### config.mk
export PLATFORM = ihp-sg13g2
export DESIGN_NAME = gsr_pur_assign_gen_flat
export DESIGN_NICKNAME = d
export VERILOG_FILES = /design/src/rtl/gsr_pur_pkg.sv /design/src/rtl/gsr_pur_assign_gen_if.sv /design/src/rtl/gsr_pur_sync.sv /design/src/rtl/gsr_pur_assign_gen.sv /design/src/flat_wrapper.sv
export SDC_FILE = /design/constraint.sdc
export NUM_CORES = 1
export LEC_CHECK = 0
export BUFFER_PORTS_ARGS = -buffer_cell sg13g2_buf_2
export CAP_MARGIN = 5
export CORE_AREA = 24 24 87 90
export CTS_CLUSTER_DIAMETER = 60
export CTS_CLUSTER_SIZE = 5
export DETAILED_ROUTE_END_ITERATION = 10
export DIE_AREA = 0 0 111 114
export GPL_ROUTABILITY_DRIVEN = 0
export PLACE_DENSITY_LB_ADDON = 0.05
export SETUP_SLACK_MARGIN = 0.05
export SLEW_MARGIN = 20
export SYNTH_ARGS = -nofsm -noshare
export SYNTH_HDL_FRONTEND = slang
export SYNTH_SLANG_ARGS = --single-unit
### constraint.sdc
create_clock -name CLK -period 1.1 [get_ports CLK]
set_clock_uncertainty 0.1 [all_clocks]
set_input_delay 0.11 -clock CLK [delete_from_list [all_inputs] [get_ports CLK]]
set_output_delay 0.11 -clock CLK [all_outputs]
set_load 0.05 [all_outputs]
### src/rtl/gsr_pur_pkg.sv
// gsr_pur_pkg: shared defaults and counter-width helper for the GSR/PUR generator
package gsr_pur_pkg;
  localparam int PUR_CYCLES_DEF = 16;
  localparam int GSR_PULSE_DEF = 4;
  localparam int SYNC_STAGES_DEF = 2;
  function automatic int cnt_w(input int n);
    return $clog2(n + 1);
  endfunction
endpackage

### src/rtl/gsr_pur_assign_gen_if.sv
// gsr_pur_assign_gen_if: request inputs and global reset nets of the GSR/PUR generator
interface gsr_pur_assign_gen_if;
  logic GSRN_IN;
  logic SW_GSR;
  logic PURNET;
  logic GSRNET;
  logic PUR_DONE;
  logic GSR_ACTIVE;
  modport master(output GSRN_IN, SW_GSR, input PURNET, GSRNET, PUR_DONE, GSR_ACTIVE);
  modport slave(input GSRN_IN, SW_GSR, output PURNET, GSRNET, PUR_DONE, GSR_ACTIVE);
endinterface

### src/rtl/gsr_pur_sync.sv
// gsr_pur_sync: flop-chain synchroniser that resets to the deasserted (1) level
module gsr_pur_sync
  import gsr_pur_pkg::*;
#(
  parameter int STAGES = SYNC_STAGES_DEF
) (
  input  logic clk,
  input  logic rst,
  input  logic d,
  output logic q
);
  logic [STAGES-1:0] ff;
  if (STAGES < 2) begin : g_bad_stages
    $fatal(1, "gsr_pur_sync: STAGES must be >= 2");
  end
  always_ff @(posedge clk)
    if (rst) ff <= '1;
    else ff <= {ff[STAGES-2:0], d};
  assign q = ff[STAGES-1];
endmodule

### src/rtl/gsr_pur_assign_gen.sv
// gsr_pur_assign_gen: power-up reset sequencer and stretched global set/reset for gearing cells
module gsr_pur_assign_gen
  import gsr_pur_pkg::*;
#(
  parameter int PUR_CYCLES  = PUR_CYCLES_DEF,
  parameter int GSR_PULSE   = GSR_PULSE_DEF,
  parameter int SYNC_STAGES = SYNC_STAGES_DEF,
  parameter int GSR_ENABLE  = 1
) (
  input logic CLK,
  input logic RST,
  gsr_pur_assign_gen_if.slave bus
);
  localparam int PW = cnt_w(PUR_CYCLES);
  localparam int SW = cnt_w(GSR_PULSE);
  localparam logic [PW-1:0] PUR_MAX = PW'(PUR_CYCLES);
  localparam logic [SW-1:0] PULSE = SW'(GSR_PULSE);
  if (PUR_CYCLES < 1) begin : g_bad_pur
    $fatal(1, "gsr_pur_assign_gen: PUR_CYCLES must be >= 1");
  end
  if (GSR_PULSE < 1) begin : g_bad_pulse
    $fatal(1, "gsr_pur_assign_gen: GSR_PULSE must be >= 1");
  end
  if (SYNC_STAGES < 2) begin : g_bad_sync
    $fatal(1, "gsr_pur_assign_gen: SYNC_STAGES must be >= 2");
  end
  if (GSR_ENABLE != 0 && GSR_ENABLE != 1) begin : g_bad_en
    $fatal(1, "gsr_pur_assign_gen: GSR_ENABLE must be 0 or 1");
  end
  logic [PW-1:0] pur_cnt, pur_cnt_nxt;
  logic [SW-1:0] str_cnt, str_cnt_nxt;
  logic sync_q, gsr_req_sync, req, pur_nxt, gsr_nxt;
  gsr_pur_sync #(.STAGES(SYNC_STAGES)) u_sync (
    .clk(CLK),
    .rst(RST),
    .d  (bus.GSRN_IN),
    .q  (sync_q)
  );
  assign gsr_req_sync = ~sync_q;
  // requests only count once power-up has finished; the stretch counter holds the remaining low time
  always_comb begin
    pur_cnt_nxt = (pur_cnt == PUR_MAX) ? pur_cnt : pur_cnt + PW'(1);
    pur_nxt = pur_cnt_nxt == PUR_MAX;
    req = (GSR_ENABLE == 1) && bus.PUR_DONE && (bus.SW_GSR || gsr_req_sync);
    str_cnt_nxt = req ? PULSE : (str_cnt != '0) ? str_cnt - SW'(1) : str_cnt;
    gsr_nxt = pur_nxt && (str_cnt_nxt == '0) && !req;
  end
  always_ff @(posedge CLK)
    if (RST) begin
      pur_cnt <= '0;
      str_cnt <= '0;
      bus.PURNET <= 1'b0;
      bus.GSRNET <= 1'b0;
      bus.PUR_DONE <= 1'b0;
      bus.GSR_ACTIVE <= 1'b0;
    end else begin
      pur_cnt <= pur_cnt_nxt;
      str_cnt <= str_cnt_nxt;
      bus.PURNET <= pur_nxt;
      bus.GSRNET <= gsr_nxt;
      bus.PUR_DONE <= pur_nxt;
      bus.GSR_ACTIVE <= pur_nxt && !gsr_nxt;
    end
endmodule

### src/flat_wrapper.sv
// flat-port wrapper written by rule: the top's interface ports become plain ports
module gsr_pur_assign_gen_flat import gsr_pur_pkg::*;
#(
  parameter int PUR_CYCLES  = PUR_CYCLES_DEF,
  parameter int GSR_PULSE   = GSR_PULSE_DEF,
  parameter int SYNC_STAGES = SYNC_STAGES_DEF,
  parameter int GSR_ENABLE  = 1
)
  (CLK, RST, bus_GSRN_IN, bus_SW_GSR, bus_PURNET, bus_GSRNET, bus_PUR_DONE, bus_GSR_ACTIVE);
  gsr_pur_assign_gen_if bus_i ();
  input logic CLK;
  input logic RST;
  input wire logic [$bits(bus_i.GSRN_IN)-1:0] bus_GSRN_IN;
  input wire logic [$bits(bus_i.SW_GSR)-1:0] bus_SW_GSR;
  output wire logic [$bits(bus_i.PURNET)-1:0] bus_PURNET;
  output wire logic [$bits(bus_i.GSRNET)-1:0] bus_GSRNET;
  output wire logic [$bits(bus_i.PUR_DONE)-1:0] bus_PUR_DONE;
  output wire logic [$bits(bus_i.GSR_ACTIVE)-1:0] bus_GSR_ACTIVE;
  assign bus_i.GSRN_IN = bus_GSRN_IN;
  assign bus_i.SW_GSR = bus_SW_GSR;
  assign bus_PURNET = bus_i.PURNET;
  assign bus_GSRNET = bus_i.GSRNET;
  assign bus_PUR_DONE = bus_i.PUR_DONE;
  assign bus_GSR_ACTIVE = bus_i.GSR_ACTIVE;
  gsr_pur_assign_gen #(.PUR_CYCLES(PUR_CYCLES), .GSR_PULSE(GSR_PULSE), .SYNC_STAGES(SYNC_STAGES), .GSR_ENABLE(GSR_ENABLE)) u_core (.CLK(CLK), .RST(RST), .bus(bus_i));
endmodule
Word level (Yosys, flattened, before mapping)
Cells that the tools add are included.
{"block": "op_classes", "bitwise_logic": 1, "reduce_logical": 9, "addsub": 2, "mux": 3, "n_eq_ne": 2}
{"operator": "$eq 5x5->1 const B", "n": 2}
{"operator": "$mux 3", "n": 2}
{"operator": "$add 5x1->5 const B", "n": 1}
{"operator": "$mux 5", "n": 1}
{"operator": "$logic_and 1x1->1", "n": 4}
{"operator": "$logic_not 3->1", "n": 1}
{"operator": "$reduce_bool 3->1", "n": 1}
{"operator": "$sub 3x1->3 const B", "n": 1}
{"operator": "$logic_not 1->1", "n": 2}
{"operator": "$logic_or 1x1->1", "n": 1}
{"operator": "$not 1->1", "n": 1}
{"block": "word_totals", "reg_bits": 13, "wordCells": 23, "out_inout_bits": 4, "inputBits": 4}

Depth between registers and ports, before layout
Gate-level depths: netlist of run 1.
{"block": "logic_depth", "depth_word": 9, "ltp_mapped": 4, "ltp_nobuf": 4}

By module
From an unflattened synthesis of run 1, not the netlist that was laid out.
{"block": "unflattened", "hier_cells": 50, "hier_area_um2": 999.7}
{"mod": "gsr_pur_assign_gen", "area_per_inst_um2": 876.4, "instances": 1, "cells_each": 45, "seq_area_each_um2": 538.9}
{"mod": "gsr_pur_sync", "area_per_inst_um2": 123.4, "instances": 1, "cells_each": 5, "seq_area_each_um2": 98.0}

Least setup slack after synthesis of run 1
No wires, ideal clock.
{"block": "synth_path", "path_kind": "flip-flop to flip-flop", "startpoint": "reg, netlist name u_core.bus.PURNET", "endpoint": "reg, netlist name u_core.bus.GSR_ACTIVE", "n_path_buf": 0, "setup_ps": 122, "period_less_slack_ps": 839, "stages_incl_launch_ff": 4, "required_time_ps": 878, "setup_slack_ps": 261, "arrival_ps": 616, "path_cell_list": "dfrbpq_1 -> o21ai_1 -> a21oi_1 -> nor2b_1"}

Worst setup path after layout of run 1
{"block": "layout_path", "startpoint": "reg u_core.pur_cnt[0]", "endpoint": "reg, netlist name u_core.bus.GSRNET"}
{"block": "layout_via", "elab_chain_cells": 5, "elab_cells_between_ends": 6, "cone_classes": "add/sub (1); eq/ne (2); mux (1); reduce/logical (2)"}
{"element": "start, declared", "line_no": "gsr_pur_assign_gen.sv:30", "text": "logic [PW-1:0] pur_cnt, pur_cnt_nxt;"}
{"element": "start signal, assigned", "line_no": "gsr_pur_assign_gen.sv:57", "text": "pur_cnt <= pur_cnt_nxt;"}
{"element": "$add 5x1->5 or $eq 5x5->1 (tied branches)", "line_no": "gsr_pur_assign_gen.sv:42", "text": "pur_cnt_nxt = (pur_cnt == PUR_MAX) ? pur_cnt : pur_cnt + PW'(1);"}
{"element": "$mux 5 (*)", "line_no": "gsr_pur_assign_gen.sv:42"}
{"element": "$eq 5x5->1 (*)", "line_no": "gsr_pur_assign_gen.sv:43", "text": "pur_nxt = pur_cnt_nxt == PUR_MAX;"}
{"element": "$logic_and 1x1->1 (*) (2 in series)", "line_no": "gsr_pur_assign_gen.sv:46", "text": "gsr_nxt = pur_nxt && (str_cnt_nxt == '0) && !req;"}
Mark *: on every way between the ends. The rest lies on a longest branch, timed or not.
A chain may end at the register's enable or synchronous reset.

==> flow_metrics.env, run 1 <==
export IMPL_syn_to_final_growth_pct=20.9
export IMPL_grt_max_degree=8
export IMPL_drtIter0Drc=4
export IMPL_worst_hold_slack_ps=135
export IMPL_cts_sinks=13
export IMPL_synth_compound_area_share_pct=5.99
export IMPL_rsz0062_at_grt="false"
export IMPL_grt_util_all_layers_pct=1.58
export IMPL_worstPathCellList="nand4_1 -> nor2_2 -> a21oi_2 -> nor4_2"
export IMPL_worst_pin_slew_ps=188
export IMPL_finalSetupViolCount=0
export IMPL_antenna_cells=0
export IMPL_critPathCaptureType="flip-flop"
export IMPL_dp_hpwl_um=984
export IMPL_cp_slowest_cell="dfrbpq_1"
export IMPL_cts_htree_levels=1
export IMPL_yosysMostFrequentCell="dfrbpq_1"
export IMPL_synth_common_cells="dfrbpq_1 (13), nor2_1 (7), inv_1 (4)"
export IMPL_power_w=0.000829
export IMPL_synth_comb_area_leader="simple AND/OR/NAND/NOR gates"
export IMPL_drive_gt1_share_pct=20.3
export IMPL_syn_area_um2=1000
export IMPL_fin_crit_sh_pct=83.0
export IMPL_tritoncts="built"
export IMPL_grt_pass1_vias=370
export IMPL_synthMuxAreaShare_pct=0
export IMPL_clk_pin_slew_worst_paths_ps=70
export IMPL_report_final_slew_viol_count=0
export IMPL_cts_inserted_buffers=3
export IMPL_cp_required_ps=1040
export IMPL_critPathMaxStageDelay_ps=250
export IMPL_synth_cells=50
export IMPL_fp_dieH_um=114
export IMPL_peakVddDrop_mv=2.79
export IMPL_route_detailed_wl_per_inst_um=16.7
export IMPL_status="finished, final reports clean"
export IMPL_postLayoutCoreUtil_pct=31.8
export IMPL_crit_arrival_ps=860
export IMPL_start_kind="flip-flop"
export IMPL_drv_fanout=0
export IMPL_drc=0
export IMPL_synth_cell_types=19
export IMPL_max_slew_margin_pct=92.5
export IMPL_grt_pass1_wl_um=2070
export IMPL_dieArea_um2=12700
export IMPL_synth_simple_area_share_pct=20.1
export IMPL_fmax_mhz=1100
export IMPL_maxCapViolCount=0
export IMPL_cts_root_buffer="buf_2"
export IMPL_ant_nets=0
export IMPL_gr_total_overflow=0
export IMPL_synth_area_leader_cell="dfrbpq_1"
export IMPL_die_x_um=111
export IMPL_layout_nets=79
export IMPL_ys_warn_count=1
export IMPL_wirelength_um=1240
export IMPL_p_leak_nw=165
export IMPL_crit_path_max_fanout=6
export IMPL_port_buffers=7
export IMPL_clk_path_buf_depth=2
export IMPL_synth_seq_area_share_pct=63.7
export IMPL_nFillCells=258
export IMPL_synthFlopType="dfrbpq_1"
export IMPL_ys_seq_elements=13
export IMPL_critPathKind="reg2reg"
export IMPL_synthTopCellsByArea="dfrbpq_1 (64%), nor2_1 (5.1%), nor4_2 (4.4%), xnor2_1 (2.9%), xor2_1 (2.9%)"
export IMPL_io_pins=8
export IMPL_worst_r2r_setup_slack_ps=190
export IMPL_viasPerCell=4.76
export IMPL_num_vias=352
export IMPL_hp_class="in2reg"
export IMPL_tap_cells=0
export IMPL_synth_xor_area_share_pct=5.81
export IMPL_firstDrtPassIters=2
export IMPL_initial_core_util_pct=26.3
export IMPL_cts_resized=0
export IMPL_final_min_clock_period_ps=913
export IMPL_setup_tns_ps=0
export IMPL_fp_row_count=16
export IMPL_hold_viol_final=0
export IMPL_power_density_nw_per_um2=686
export IMPL_syn_area_per_cell_um2=20.0
export IMPL_core_area_um2=3800
export IMPL_antenna_found_initial=0
export IMPL_yosysTopAreaCellShare_pct=63.7
export IMPL_clk_latency_ps=170
-- critical path: cells and delay by family, from the launching register on --
family           cells  cell delay, ps
AO/OA/AOI/OAI        1              50
flip-flops           1             250
AND/OR/NAND/NOR      3             380
-- state kept, by name (all words and copies together), names as in the netlist --
| signal | flops |
|---|---|
| u_core.u_sync.ff | 2 |
| u_core.bus.PURNET | 1 |
| u_core.str_cnt | 3 |
| u_core.bus.GSR_ACTIVE | 1 |
| u_core.bus.GSRNET | 1 |
| u_core.pur_cnt | 5 |
-- cells in the final DEF, fill, tap and decap left out --
master         netlist  layout
a21oi_1              3       3
tiehi                1      13
nand4_1              1       1
o21ai_1              2       2
nand3_1              1       1
nor3_1               3       3
nand2_1              1       1
nor4_2               2       2
buf_2                0      10
a21oi_2              1       1
xor2_1               2       2
nand2b_2             1       1
inv_1                4       5
nor2_2               1       1
nor2_1               7       7
xnor2_1              2       2
nor2b_1              1       1
dlygate4sd3_1        0       2
buf_1                2       1
or2_1                2       2
dfrbpq_1            13      13
-- metal layers --
layer	wire length [um]	track usage, %	vias up
Metal5	0	0	-
Metal4	0	0	0
Metal3	571	2.67	0
Metal2	665	3.78	146
Metal1	-	-	206
-- final cells by class --
| class | instances | area (um2) | area share [%] |
|---|---|---|---|
| Tie cell | 13 | 94.3 | 7.81 |
| Clock inverter | 1 | 5.44 | 0.450 |
| Multi-Input combinational cell | 30 | 319 | 26.4 |
| Inverter | 4 | 21.8 | 1.80 |
| Sequential cell | 13 | 637 | 52.7 |
| Timing Repair Buffer | 10 | 103 | 8.56 |
| Clock buffer | 3 | 27.2 | 2.25 |
-- path summary, 6_finish.rpt --
check / startpoint / endpoint / cells after the start
max reg2reg: u_core.pur_cnt[0]$_SDFF_PP0_ / u_core.bus.GSRNET$_SDFF_PP0_ / 4
min reg2reg: u_core.u_sync.ff[0]$_SDFF_PP1_ / u_core.u_sync.ff[1]$_SDFF_PP1_ / 1
max: u_core.pur_cnt[0]$_SDFF_PP0_ / u_core.bus.GSRNET$_SDFF_PP0_ / 4
min: bus_SW_GSR / u_core.str_cnt[1]$_SDFF_PP0_ / 4
-- where the power goes --
part / internal, W / switching [W]
combinational: 0.0000145 / 0.0000140
clock: 0.0000576 / 0.0000947
sequential: 0.000640 / 0.00000806
-- cells by family (layout without fill, tap and decap cells) --
family / after synthesis / in the layout
simple gates: 20 / 20
flops: 13 / 13
compound gates: 6 / 6
buf+inv: 6 / 18
xor+xnor: 4 / 4
other cells: 1 / 13
-- what timing repair did --
item | CTS | global route
setup buffers | 0 | 0
hold buffers | 2 | 0
hold endpoints to repair | 2 | 0
-- metrics by stage --
step / worst slack, ps / instances / instance area (um2)
after floorplan: 261 / 62 / 1090
after global placement: 201 / 68 / 1140
after detailed placement: 214 / 68 / 1140
after CTS: 183 / 74 / 1210
after global routing: 88.8 / 74 / 1210
final: 187 / 74 / 1210
No activity file was read; power rests on OpenSTA's default activity.
==> run 2: changes to the inputs <==
==> constraint.sdc (replaced) <==
create_clock -name CLK -period 0.9 [get_ports CLK]
set_clock_uncertainty 0.1 [all_clocks]
set_input_delay 0.09 -clock CLK [delete_from_list [all_inputs] [get_ports CLK]]
set_output_delay 0.09 -clock CLK [all_outputs]
set_load 0.05 [all_outputs]
==> run 2 against run 1 <==
Compared with the run above:
- first-iteration DRC count increased to 6.8 times the previous value
- clock power increased by 29%
- power rose by 24%
- routed wire length grew 11%
- sequential cell count unchanged
- worst setup slack worse by 130 ps
- critical path type unchanged
- critical endpoint is now u_core.pur_cnt[4]$_SDFF_PP0_
- largest cell class unchanged
==> flow_metrics.env, run 2 (same netlist as run 1, synthesis figures left out) <==
export IMPL_fmax_mhz=1190
export IMPL_critPathCaptureType="flip-flop"
export IMPL_dp_hpwl_um=1020
export IMPL_gr_total_overflow=0
export IMPL_route_detailed_wl_per_inst_um=17.2
export IMPL_initial_core_util_pct=26.3
export IMPL_crit_arrival_ps=800
export IMPL_firstDrtPassIters=4
export IMPL_r2r_start="u_core.pur_cnt[2]$_SDFF_PP0_"
export IMPL_antenna_found_initial=0
export IMPL_final_min_clock_period_ps=840
export IMPL_critPathKind="reg2reg"
export IMPL_drc=0
export IMPL_p_leak_nw=161
export IMPL_setup_tns_ps=0
export IMPL_regMostFlops="u_core.pur_cnt"
export IMPL_worst_r2r_setup_slack_ps=60
export IMPL_grt_pass1_wl_um=2250
export IMPL_maxCapViolCount=0
export IMPL_grt_max_degree=8
export IMPL_clk_pin_slew_worst_paths_ps=80
export IMPL_cts_sinks=13
export IMPL_layout_common_cells="tiehi (13), buf_2 (11), dfrbpq_1 (9)"
export IMPL_peakVddDrop_mv=3.55
export IMPL_die_x_um=111
export IMPL_cp_required_ps=860
export IMPL_rr_worst_depth=4
export IMPL_fin_crit_sh_pct=93.4
export IMPL_top_regs="u_core.pur_cnt x5, u_core.str_cnt x3, u_core.u_sync.ff x2"
export IMPL_crit_start="u_core.pur_cnt[2]$_SDFF_PP0_"
export IMPL_power_density_nw_per_um2=815
export IMPL_wirelength_um=1380
export IMPL_finalSetupViolCount=0
export IMPL_layout_nets=85
export IMPL_power_w=0.00103
export IMPL_r2r_end="u_core.pur_cnt[4]$_SDFF_PP0_"
export IMPL_max_slew_margin_pct=93.0
export IMPL_cts_inserted_buffers=3
export IMPL_tritoncts="built"
export IMPL_clk_path_buf_depth=2
export IMPL_status="finished, final reports clean"
export IMPL_ant_nets=0
export IMPL_final_instance_count_excl_fill=80
export IMPL_final_common_cell="tiehi"
export IMPL_viasPerCell=4.58
export IMPL_hold_viol_final=0
export IMPL_io_pins=8
export IMPL_largest_reg_flops=5
export IMPL_num_vias=366
export IMPL_cts_htree_levels=1
export IMPL_pre_cts_ws_ps=38.6
export IMPL_cts_root_buffer="buf_2"
export IMPL_syn_to_final_growth_pct=26.3
export IMPL_clk_latency_ps=180
export IMPL_hp_class="in2reg"
export IMPL_fp_row_count=16
export IMPL_drtIter0Drc=27
export IMPL_report_final_slew_viol_count=0
export IMPL_dieArea_um2=12700
export IMPL_fp_dieH_um=114
export IMPL_crit_path_max_fanout=4
export IMPL_worst_pin_slew_ps=176
export IMPL_worst_hold_slack_ps=24.8
export IMPL_grt_pass1_vias=369
export IMPL_drv_fanout=0
export IMPL_tap_cells=0
export IMPL_crit_path_end="u_core.pur_cnt[4]$_SDFF_PP0_"
export IMPL_grt_util_all_layers_pct=1.73
export IMPL_port_buffers=7
export IMPL_place_inst=70
export IMPL_antenna_cells=0
export IMPL_rsz0062_at_grt="true"
export IMPL_start_kind="flip-flop"
export IMPL_drive_gt1_share_pct=26.3
export IMPL_fin_ws_ps=59.7
export IMPL_core_area_um2=3800
[run 2: cell types whose count changed in the layout (fill, tap and decap cells not counted), sizes merged]
cell	previous run	this run
buf	11	17
[run 2: per-layer routing]
| metal | vias to the layer above | global-route usage, % | wire [um] |
|---|---|---|---|
| Metal1 | 218 | - | - |
| Metal2 | 146 | 4.28 | 757 |
| Metal3 | 2 | 2.84 | 607 |
| Metal4 | 0 | 0 | 13 |
| Metal5 | - | 0 | 0 |
[run 2: worst max-delay path, cell delays in order (launching register included)]
cell and delay [ps]:
dfrbpq_2 230, nand4_1 150, buf_1 110, xnor2_1 90, nor2_1 50
[run 2: cell type report]
cell class              count  area [um2]
clock buffers               3        27.2
clock inverters             1        5.44
fillers                   266        2540
inverters                   4        23.6
multi-input cells          30         319
flip-flops and latches     13         644
tie cells                  13        94.3
repair buffers             16         149
[run 2: how the worst min path moves through the flow]
stage	start	end	slack [ps]	cells after the start
2_1_floorplan	bus_GSRN_IN	u_core.u_sync.ff[0]$_SDFF_PP1_	100	1
3_3_place_gp	bus_GSRN_IN	u_core.u_sync.ff[0]$_SDFF_PP1_	150	2
3_5_place_dp	RST	u_core.str_cnt[2]$_SDFF_PP0_	160	2
4_1_cts	RST	u_core.u_sync.ff[0]$_SDFF_PP1_	20	2
5_1_grt	RST	u_core.u_sync.ff[1]$_SDFF_PP1_	20	2
6_report	RST	u_core.bus.GSR_ACTIVE$_SDFF_PP0_	20	3
[run 2: report_power, final]
part / total (W) / internal, W / switching [W]
clock network: 0.000196 / 0.0000707 / 0.000125
registers: 0.000790 / 0.000784 / 0.00000651
logic: 0.0000434 / 0.0000209 / 0.0000225
total: 0.00103 / 0.000875 / 0.000154
[run 2: timing repair]
item,in CTS,in global routing
resized for setup,2,4
endpoints found under the hold margin,2,0
pin swaps,3,4
hold buffers,2,0
cloned,0,0
setup buffers,4,1
endpoints found under the setup margin,4,7
[run 2: metrics by stage]
stage,utilization (%),instance area [um2]
after CTS,33.0,1260
after global routing,33.2,1260
after global placement,30.4,1160
final,33.2,1260
after detailed placement,30.4,1160
after floorplan,-,1090
